--- src/rtl/sam_enc_ctrl.sv ---
// rtl/sam_enc_ctrl.sv - command sequencer serialising one SAM encoder command
//
// Purpose:
//   Accepts one parallel command (n, d, N, msg) and serialises it onto the SAM encoder.
//   The configuration (n, d, N) goes out as raw bits with enc_mode=1.
//   The message goes out as pulse-width symbols with enc_mode=0.
//   The encoder result is then captured and returned on a valid/ready response port.
//
// Ports:
//   clk, reset      : clock, asynchronous active-low reset
//   cmd_valid/ready : command handshake; cmd_ready is high only while idle
//   cmd_n           : length exponent, L = 1<<cmd_n (values above 4 are rejected)
//   cmd_d/cn/msg    : d key, N key and message, bits [L-1:0] used
//   enc_str/mode    : serial data and mode pins to the encoder
//   enc_msgcd/valid : encoder result and its one-cycle done pulse
//   rsp_valid/ready : response handshake; response is held until taken
//   rsp_code/err    : masked result, error flag (reject or watchdog)
//   busy            : high whenever a command is in flight
//
// Optional feature: define SAM_CTRL_TIMEOUT_EN to enable a WAIT_VLD watchdog
// of TIMEOUT cycles. When it is undefined, WAIT_VLD waits indefinitely.
module sam_enc_ctrl #(
  parameter int SYM_LEN = 16,
  parameter int HI_LONG = 10
`ifdef SAM_CTRL_TIMEOUT_EN
  ,
  parameter int TIMEOUT = 256
`endif
) (
  input  logic        clk,
  input  logic        reset,
  input  logic        cmd_valid,
  output logic        cmd_ready,
  input  logic [3:0]  cmd_n,
  input  logic [15:0] cmd_d,
  input  logic [15:0] cmd_cn,
  input  logic [15:0] cmd_msg,
  output logic        enc_str,
  output logic        enc_mode,
  input  logic [15:0] enc_msgcd,
  input  logic        enc_valid,
  output logic        rsp_valid,
  input  logic        rsp_ready,
  output logic [15:0] rsp_code,
  output logic        rsp_err,
  output logic        busy
);

  typedef enum logic [3:0] {
    IDLE, CFG_N, CFG_D, CFG_CN, SETUP, SYM, TAIL, WAIT_VLD, RESP
  } state_t;

  state_t      state;
  logic [2:0]  n_q;      // n[3] is only ever sent on the acceptance edge
  logic [15:0] d_q;
  logic [15:0] cn_q;
  logic [15:0] msg_q;
  logic [4:0]  bit_idx;
  logic [5:0]  phase;

`ifdef SAM_CTRL_TIMEOUT_EN
  localparam int TW = $clog2(TIMEOUT + 1);
  logic [TW-1:0] tcnt;
`endif

  // Derived from the latched exponent; only meaningful for accepted commands (n<=4).
  logic [4:0]  len;
  logic [4:0]  last_idx;
  logic [15:0] len_mask;
  logic [5:0]  hi_len;

  always_comb begin
    len      = 5'd1 << n_q;
    last_idx = len - 5'd1;
    len_mask = '0;
    for (int i = 0; i < 16; i++) begin
      len_mask[i] = (5'(i) < len);
    end
    // A '1' symbol uses the long high time, and a '0' symbol uses the short one.
    hi_len = msg_q[bit_idx[3:0]] ? 6'(HI_LONG) : 6'(SYM_LEN - HI_LONG);
  end

  always_ff @(posedge clk or negedge reset) begin
    if (!reset) begin
      state     <= IDLE;
      n_q       <= '0;
      d_q       <= '0;
      cn_q      <= '0;
      msg_q     <= '0;
      bit_idx   <= '0;
      phase     <= '0;
      enc_str   <= 1'b0;
      enc_mode  <= 1'b0;
      rsp_valid <= 1'b0;
      rsp_code  <= '0;
      rsp_err   <= 1'b0;
      busy      <= 1'b0;
      cmd_ready <= 1'b1;
`ifdef SAM_CTRL_TIMEOUT_EN
      tcnt      <= '0;
`endif
    end else begin
      case (state)
        IDLE: begin
          if (cmd_valid) begin
            n_q       <= cmd_n[2:0];
            d_q       <= cmd_d;
            cn_q      <= cmd_cn;
            msg_q     <= cmd_msg;
            busy      <= 1'b1;
            cmd_ready <= 1'b0;
            if (cmd_n > 4'd4) begin
              rsp_err  <= 1'b1;
              rsp_code <= '0;
              state    <= RESP;
            end else begin
              enc_mode <= 1'b1;
              enc_str  <= cmd_n[3];
              bit_idx  <= 5'd2;
              state    <= CFG_N;
            end
          end
        end

        CFG_N: begin
          enc_str <= n_q[bit_idx[1:0]];
          if (bit_idx == 5'd0) begin
            bit_idx <= last_idx;
            state   <= CFG_D;
          end else begin
            bit_idx <= bit_idx - 5'd1;
          end
        end

        CFG_D: begin
          enc_str <= d_q[bit_idx[3:0]];
          if (bit_idx == 5'd0) begin
            bit_idx <= last_idx;
            state   <= CFG_CN;
          end else begin
            bit_idx <= bit_idx - 5'd1;
          end
        end

        // enc_mode stays high through the last N bit. Dropping it early aborts the encoder.
        CFG_CN: begin
          enc_str <= cn_q[bit_idx[3:0]];
          if (bit_idx == 5'd0) begin
            state <= SETUP;
          end else begin
            bit_idx <= bit_idx - 5'd1;
          end
        end

        SETUP: begin
          enc_mode <= 1'b0;
          enc_str  <= 1'b0;
          bit_idx  <= last_idx;
          phase    <= '0;
          state    <= SYM;
        end

        SYM: begin
          enc_str <= (phase < hi_len);
          if (phase == 6'(SYM_LEN - 1)) begin
            phase <= '0;
            if (bit_idx == 5'd0) begin
              state <= TAIL;
            end else begin
              bit_idx <= bit_idx - 5'd1;
            end
          end else begin
            phase <= phase + 6'd1;
          end
        end

        // The rising edge here terminates the final symbol.
        TAIL: begin
          enc_str <= 1'b1;
          state   <= WAIT_VLD;
`ifdef SAM_CTRL_TIMEOUT_EN
          tcnt    <= '0;
`endif
        end

        WAIT_VLD: begin
          enc_str <= 1'b0;
          if (enc_valid) begin
            rsp_code <= enc_msgcd & len_mask;
            rsp_err  <= 1'b0;
            state    <= RESP;
          end
`ifdef SAM_CTRL_TIMEOUT_EN
          else if (tcnt == TW'(TIMEOUT - 1)) begin
            rsp_code <= '0;
            rsp_err  <= 1'b1;
            state    <= RESP;
          end else begin
            tcnt <= tcnt + 1'b1;
          end
`endif
        end

        // rsp_valid is raised one edge after entry, so code and err are settled before valid.
        RESP: begin
          if (!rsp_valid) begin
            rsp_valid <= 1'b1;
          end else if (rsp_ready) begin
            rsp_valid <= 1'b0;
            busy      <= 1'b0;
            cmd_ready <= 1'b1;
            state     <= IDLE;
          end
        end

        default: state <= IDLE;
      endcase
    end
  end

endmodule

--- config.mk ---
export PLATFORM = asap7
export DESIGN_NAME = sam_enc_ctrl
export DESIGN_NICKNAME = d
export VERILOG_FILES = /design/src/rtl/sam_enc_ctrl.sv
export SDC_FILE = /design/constraint.sdc
export NUM_CORES = 1
export LEC_CHECK = 0
export ABC_AREA = 1
export BUFFER_PORTS_ARGS = -buffer_cell BUFx2_ASAP7_75t_R
export CORE_MARGIN = 1
export CORE_UTILIZATION = 60
export CORNER = BC
export CTS_CLUSTER_DIAMETER = 50
export DETAILED_ROUTE_END_ITERATION = 7
export PLACE_DENSITY = 0.9
export SYNTH_ARGS = -nofsm -noshare
export SYNTH_HDL_FRONTEND = slang
export SYNTH_SLANG_ARGS = --single-unit
--- constraint.sdc ---
# times in ps, capacitances in fF
create_clock -name clk -period 334 [get_ports clk]
set_input_delay 16.7 -clock clk [delete_from_list [all_inputs] [get_ports clk]]
set_output_delay 16.7 -clock clk [all_outputs]
set_load 2 [all_outputs]
==> metrics.cfg, run 1 <==
[outcome]
status=completed

[detailed_routing]
routed_via_density=6.39
wl_m2_microns=491
wl_m4_microns=173
m3_length_microns=827
antenna_left=0
vias=5780
wire_per_inst_microns=1.71
drtIter0Drc=125
firstDrtPassIters=3
wl_mm=1.54
drc=0
top_layer=M5

[clock_tree]
clock_latency_ps=48
clk_pin_slew_worst_paths_ps=18
cts_buffers=9
clock-root-buffer=BUFx4
clock_sinks=88
postCtsSetupBuffers=0
cts_tree=done
clockBufferDepth=2
htree_levels=3

[floorplan]
design.core.area_sq_um=119
dieArea_sq_um=171
initial_utilization_pct=61.8
die_y_microns=13.1
io_pins=95
die_w_microns=13.1
rows=40

[synthesis]
seq_area_frac_synth_pct=45.4
synth-adder-area-share_pct=0
avgSynthCellArea_sq_um=0.140
synthSimpleGateAreaFrac_pct=21.9
synth_xor_area_share_pct=0.873
synth_comb_area_leader=compound AO/OA/AOI/OAI gates
synth_flop_cell=DFFASRHQNx1
netlist.top_cell.by_area=DFFASRHQNx1
synth-compound-area-share_pct=24.8
syn_area_sq_um=73.5
yosys_warnings=1
syn_inst=523
synth-async-reset-ratio_pct=100
yosysTopAreaCellShare_pct=45.4
synth.area.top_cells=DFFASRHQNx1 (45%), NOR2x1 (10%), AO21x1 (7.5%)
ys_types=36
synth-seq-cells=88

[sta]
worst_slew_pin_slew_ps=164
rsz0062_at_grt=no
setup_viol=0
finalCritPeriodShare_pct=73.8
period_needed_ps=247
max_freq_ghz=4.06
maxSlewViolCount=0
fin_skew_ps=3.46
finalHoldViolCount=0
relSlewSlack_pct=48.8
setup_tns_ps=0

[final_layout]
syn_to_final_growth_pct=30.6
antennaDiodeCount=0
fin_nets=893
final_area_sq_um=96.0
drive_gt1_share_pct=37.3

[power]
p_per_area_mw_per_mm2=23000
p_leak_nw=46.7
vdd_drop_max_v=0.0116

[global_route]
grt_usage_pct=11.7
grt_pass1_wl_mm=2.60
first_global_vias=5660
grt_start_max_net_pins=46
grt_overflow=0

[placed_design]
portBuffers=94
place_area_sq_um=85.1
place_congestion=0.586
dp_hpwl_mm=1.05

[critical_path]
critPathMaxFanout=36
worst_ep_required_time_ps=378
crit_type=reg -> reg
crit_arrival_ps=290
cp-start-kind=flip-flop
crit_path_end_kind=flip-flop

[run]
maxCapViolCount=0

[worst_hold_path]
hold_path.class=in -> reg

kinds of logic after synthesis:
| logic type | after synthesis |
|---|---|
| XOR/XNOR | 4 |
| other | 1 |
| buffers and inverters | 90 |
| AO/OA/AOI/OAI | 169 |
| flip-flops | 88 |
| AND/OR/NAND/NOR | 171 |
final cells by class:
cell class	instances	area, sq um
clock buffer	14	1.87
tie	88	3.85
tap	80	2.33
sequential	88	33.4
fill	547	23.0
clock inverter	1	0.0729
multi-input combinational	344	34.9
timing repair buffer	223	16.5
inverter	66	3.00
metal layers:
layer / global-route usage, % / vias to the layer above
M1: - / 2199
M2: 25.5 / 3113
M3: 25.6 / 412
M4: 3.21 / 56
M5: 2.93 / 0
M6: 0 / 0
M7: 0 / -
power breakdown:
part	total (mW)	internal, mW	switching (mW)	leakage [nW]
sequential	0.717	0.567	0.151	9.79
clock	0.273	0.143	0.129	1.61
combinational	1.21	0.506	0.708	35.3
critical path, cell delays in order (launching register included):
cell	delay (ps)
DFFASRHQNx1	56
AND2x2	31
AND3x2	69
BUFx6f	37
NOR2x1	13
AO21x1	18
cells in the mapped netlist (2+ instances only):
master       count
OA211x2          2
BUFx2           13
AOI21x1         39
NAND2x1         35
AO22x2          10
AND3x1          13
BUFx6f           3
BUFx3            6
AOI22x1          3
AND3x4           2
AND2x4           3
NOR2x1          87
AND2x2          19
INVx2            6
AO21x2           4
AO32x1           3
AO21x1          63
OAI21x1         36
OA21x2           7
DFFASRHQNx1     88
XOR2x2           3
NAND2x2          6
INVx1           59
worst paths after layout:
| check | startpoint | end | slack, ps | cells after the start |
|---|---|---|---|---|
| hold / removal | cmd_n[3] | enc_str$_DFFE_PN0P_ | 2 | 5 |
| hold reg to reg | rsp_valid$_DFFE_PN0P_ | rsp_valid$_DFFE_PN0P_ | 40 | 1 |
| setup / recovery | state[3]$_DFFE_PN0P_ | cn_q[2]$_DFFE_PN0P_ | 87 | 5 |
| min in group asynchronous | reset | rsp_valid$_DFFE_PN0P_ | 6 | 2 |
| max in group asynchronous | reset | bit_idx[0]$_DFFE_PN0P_ | 248 | 3 |
| setup reg to reg | state[3]$_DFFE_PN0P_ | cn_q[2]$_DFFE_PN0P_ | 87 | 5 |
repair_timing:
item | in CTS | in global routing
hold endpoints to repair | 81 | 1
hold buffers | 121 | 1
gates resized for setup | 0 | 0
cells in the final DEF (no fill, tap or decap), types with 19 or more instances in the layout:
master and count:
DFFASRHQNx1 88, NAND2x1 35, AND2x2 19, OAI21x1 36
AO21x1 63, AOI21x1 39, INVx1 59, NOR2x1 87
TIEHIx1 88, BUFx2 217
through the flow:
stage	hold slack (ps)	util, %	setup slack [ps]	std cells	power, mW
finish	1.70	80.7	87.4	904	2.20
global route	0.689	80.7	81.9	904	2.28
CTS	0.619	80.6	98.5	903	2.19
detailed placement	31.6	71.6	102	767	1.89
global placement	31.4	71.6	104	767	1.87
floorplan	-9.09	-	129	610	1.78
registers in the layout (all words and copies together), names as in the netlist:
name       flops
bit_idx        5
enc_str        1
cmd_ready      1
phase          6
rsp_code      16
state          4
msg_q         16
rsp_valid      1
d_q           16
cn_q          16
rsp_err        1
busy           1
n_q            3
enc_mode       1
Note: power is estimated with default switching activity, not from simulation.
==> run 2, diff against run 1 <==
==> config.mk (replaced) <==
export PLATFORM = asap7
export DESIGN_NAME = sam_enc_ctrl
export DESIGN_NICKNAME = d
export VERILOG_FILES = /design/src/rtl/sam_enc_ctrl.sv
export SDC_FILE = /design/constraint.sdc
export NUM_CORES = 1
export LEC_CHECK = 0
export ABC_AREA = 0
export BUFFER_PORTS_ARGS = -buffer_cell BUFx2_ASAP7_75t_R
export CORE_MARGIN = 1
export CORE_UTILIZATION = 57
export CORNER = BC
export CTS_CLUSTER_DIAMETER = 50
export DETAILED_ROUTE_END_ITERATION = 7
export PLACE_DENSITY = 0.87
export SYNTH_ARGS = -nofsm -noshare
export SYNTH_HDL_FRONTEND = slang
export SYNTH_SLANG_ARGS = --single-unit
==> constraint.sdc (replaced) <==
# times in ps, capacitances in fF
create_clock -name clk -period 235 [get_ports clk]
set_input_delay 11.75 -clock clk [delete_from_list [all_inputs] [get_ports clk]]
set_output_delay 11.75 -clock clk [all_outputs]
set_load 2 [all_outputs]
==> run 2 against run 1 <==
Against the previous run: critical path depth is 3 higher; sequential power rose by 46%; hold slack got worse by 2.5 ps; routed wire length is 26% higher; the flow now finishes with violations (hold timing); clock power is 38% higher; core utilization rose by 2.1 points; power grew 52%; count of clock-buffer cells in the layout is the same; sequential share of layout area shrank 0.54 points; cell count up 4.6%; critical path type unchanged; sequential cell count unchanged; setup slack got worse by 84 ps.
==> metrics.cfg, run 2 <==
[outcome]
status=complete, but fails checks
violations=hold timing

[critical_path]
reg2reg_depth=8  ; +3
worst_ep_required_time_ps=270  ; -108 ps
cp-start-kind=flip-flop
crit_arrival_ps=266  ; -24 ps
crit_path_end_kind=flip-flop
r2r-start=bit_idx[0]$_DFFE_PN0P_
r2r_end=enc_str$_DFFE_PN0P_
crit_type=reg -> reg
critPathMaxFanout=26  ; -28%
ff2ff_setup_slack_ps=4  ; -84 ps

[sta]
fin_skew_ps=4.51  ; +1.05 ps
relSlewSlack_pct=74.3  ; +26 points
worst_slew_pin_slew_ps=82.1  ; -81.7 ps
period_needed_ps=231  ; -15.4 ps
setup_tns_ps=0  ; unchanged
rsz0062_at_grt=no
finalCritPeriodShare_pct=98.4  ; +25 points
maxSlewViolCount=0  ; unchanged
setup_viol=0  ; unchanged
whs_ps=-0.831  ; -2.53 ps
finalHoldViolCount=2  ; +2
max_freq_ghz=4.32  ; +6.6%

[floorplan]
io_pins=95  ; unchanged
rows=40  ; unchanged
die_w_microns=13.0  ; -0.60%
die_y_microns=13.0  ; -0.60%
design.core.area_sq_um=118  ; -0.98%
initial_utilization_pct=58.4  ; -3.3 points
dieArea_sq_um=169  ; -1.2%

[synthesis]
synth_flop_cell=DFFASRHQNx1
yosysTopAreaCellShare_pct=48.5  ; +3.1 points
avgSynthCellArea_sq_um=0.144  ; +2.3%
synth.area.top_cells=DFFASRHQNx1 (48%), AO21x1 (12%), NOR2x1 (6.7%)
ys_types=42  ; +17%
seq_area_frac_synth_pct=48.5  ; +3.1 points
ys_top_cells_by_count=AO21x1 (92), DFFASRHQNx1 (88), NOR2x1 (53)
syn_area_sq_um=68.8  ; -6.4%
yosys_warnings=1  ; unchanged
netlist.top_cell.by_area=DFFASRHQNx1
synth-seq-cells=88  ; unchanged
syn_inst=479  ; -8.4%
synth-async-reset-ratio_pct=100  ; unchanged
synth.most_common_cell=AO21x1

[power]
switching_power_mw=1.31  ; +33%
p_leak_nw=49.1  ; +5.0%
vdd_drop_max_v=0.0173  ; +50%
power.share.clock_pct=11.3  ; -1.1 points
power_switching_share_pct=39.1  ; -5.7 points
p_int_mw=2.04  ; +68%
power_frac_comb_pct=57.3  ; +2.2 points
pwr-share-seq_pct=31.4  ; -1.1 points
p_per_area_mw_per_mm2=34400  ; +50%

[final_layout]
fin_nets=935  ; +4.7%
syn_to_final_growth_pct=41.7
antennaDiodeCount=0  ; unchanged
mostFrequentLayoutCells=BUFx2 (298), AO21x1 (92), DFFASRHQNx1 (88), TIEHIx1 (88), NOR2x1 (53)
drive_gt1_share_pct=46.5  ; +9.3 points
layout_commonest_cell=BUFx2
postLayoutCoreUtil_pct=82.7  ; +2.1 points
final_cells=946  ; +4.6%

[clock_tree]
clk_pin_slew_worst_paths_ps=22  ; +4 ps
post_cts_resized=0  ; unchanged
clock_sinks=88  ; unchanged
clockBufferDepth=2  ; unchanged
clock-root-buffer=BUFx4
htree_levels=3  ; unchanged
cts_buffers=9  ; unchanged
clock_latency_ps=50  ; +2 ps
cts_tree=done

[detailed_routing]
drc=0  ; unchanged
firstDrtPassIters=4  ; +1
wl_mm=1.95  ; +26%
drtIter0Drc=299  ; +140%
routed_via_density=6.88  ; +7.5%
vias=6504  ; +13%
antenna_left=0  ; unchanged
wire_per_inst_microns=2.06  ; +21%

[global_route]
first_global_vias=5669  ; +0.16%
grt_usage_pct=12.6  ; +0.84 points
grt_start_max_net_pins=40  ; -13%
grt_pass1_wl_mm=2.70  ; +3.9%
grt_overflow=0  ; unchanged

[placed_design]
place_congestion=0.611  ; +4.2%
portBuffers=94  ; unchanged
dp_hpwl_mm=1.06  ; +0.76%
placedCellCount=729  ; -5.0%

[worst_hold_path]
worstHoldEndpoint=rsp_valid$_DFFE_PN0P_
hold_start=rsp_ready
hold_path.class=in -> reg
holdPathStages=4  ; -1

[run]
maxCapViolCount=0  ; unchanged

==> run 2: cell count changes in the layout (fill, tap and decap cells not counted), moves of 7 or more <==
cell / previous run / this run
NOR2x1: 87 / 53
OR2x2: 1 / 8
AO22x2: 10 / 1
OAI21x1: 36 / 2
AND2x2: 19 / 28
AOI21x1: 39 / 7
OA211x2: 2 / 11
BUFx2: 217 / 298
BUFx3: 4 / 12
INVx1: 59 / 47
AO32x1: 3 / 20
AO21x1: 63 / 92
NAND2x1: 35 / 16
==> run 2: cell type report <==
cell class              instances  area (sq um)
flip-flops and latches         88          33.4
multi-input cells             313          30.5
repair buffers                313          23.4
fillers                       428          20.3
tie cells                      88          3.85
well taps                      80          2.33
inverters                      49          2.26
clock buffers                  14          1.71
clock inverters                 1         0.102
==> run 2: critical path, cell delays in order, from the launching register on <==
cell,delay (ps)
DFFASRHQNx1,58
BUFx6f,25
AND2x2,21
AO21x1,15
AO22x1,19
OR4x1,28
NAND2x1,10
AO221x1,21
AO21x1,14
==> run 2: how the worst max path moves through the flow <==
stage,slack (ps),endpoint,startpoint,cells after the start
global route,0.9,rsp_code[4]$_DFFE_PN0P_,state[0]$_DFFE_PN0P_,7
detailed placement,13,enc_str$_DFFE_PN0P_,bit_idx[0]$_DFFE_PN0P_,8
global placement,18,enc_str$_DFFE_PN0P_,bit_idx[0]$_DFFE_PN0P_,8
finish,4,enc_str$_DFFE_PN0P_,bit_idx[0]$_DFFE_PN0P_,8
CTS,9,enc_str$_DFFE_PN0P_,bit_idx[0]$_DFFE_PN0P_,8
floorplan,24,bit_idx[2]$_DFFE_PN0P_,phase[1]$_DFFE_PN0P_,8
==> run 2: metrics by stage <==
step	power (mW)	setup slack (ps)	instance area, sq um	hold slack [ps]
3_3_place_gp	2.62	17.7	80.9	26.4
4_1_cts	3.22	8.66	93.7	-23.8
6_report	3.35	3.76	97.5	-0.831
2_1_floorplan	2.47	23.9	72.6	-14.0
3_5_place_dp	2.64	13.0	80.9	26.6
5_1_grt	3.42	0.912	97.5	-1.08
==> run 2: power by group through the flow <==
stage | logic (mW) | registers [mW] | clock network [mW]
final | 1.92 | 1.05 | 0.378
after global routing | 1.97 | 1.06 | 0.391
after CTS | 1.81 | 1.04 | 0.367
after detailed placement | 1.59 | 1.05 | 0
after global placement | 1.57 | 1.05 | 0
after floorplan | 1.46 | 1.00 | 0
==> run 2: logic make-up after synthesis <==
logic type	Yosys count	share of synthesized area, %
buf+inv	77	7.12
xor+xnor	3	0.699
flops	88	48.5
compound gates	161	23.8
other cells	1	0.0636
simple gates	149	19.8
==> run 2: repair_timing <==
action | CTS | global route
setup buffers | 0 | 0
hold buffers | 150 | 52
endpoints found under the hold margin | 96 | 46
==> run 2: per-layer routing <==
| metal | global-route usage [%] | up-vias | wire length (microns) | part of all wire, % |
|---|---|---|---|---|
| M4 | 3.09 | 104 | 242 | 12 |
| M1 | - | 2331 | - | - |
| M2 | 25.5 | 3403 | 546 | 28 |
| M5 | 3.88 | 0 | 82 | 4.2 |
| M6 | 0 | 0 | 0 | 0 |
| M7 | 0 | - | 0 | 0 |
| M3 | 28.7 | 666 | 1080 | 55 |
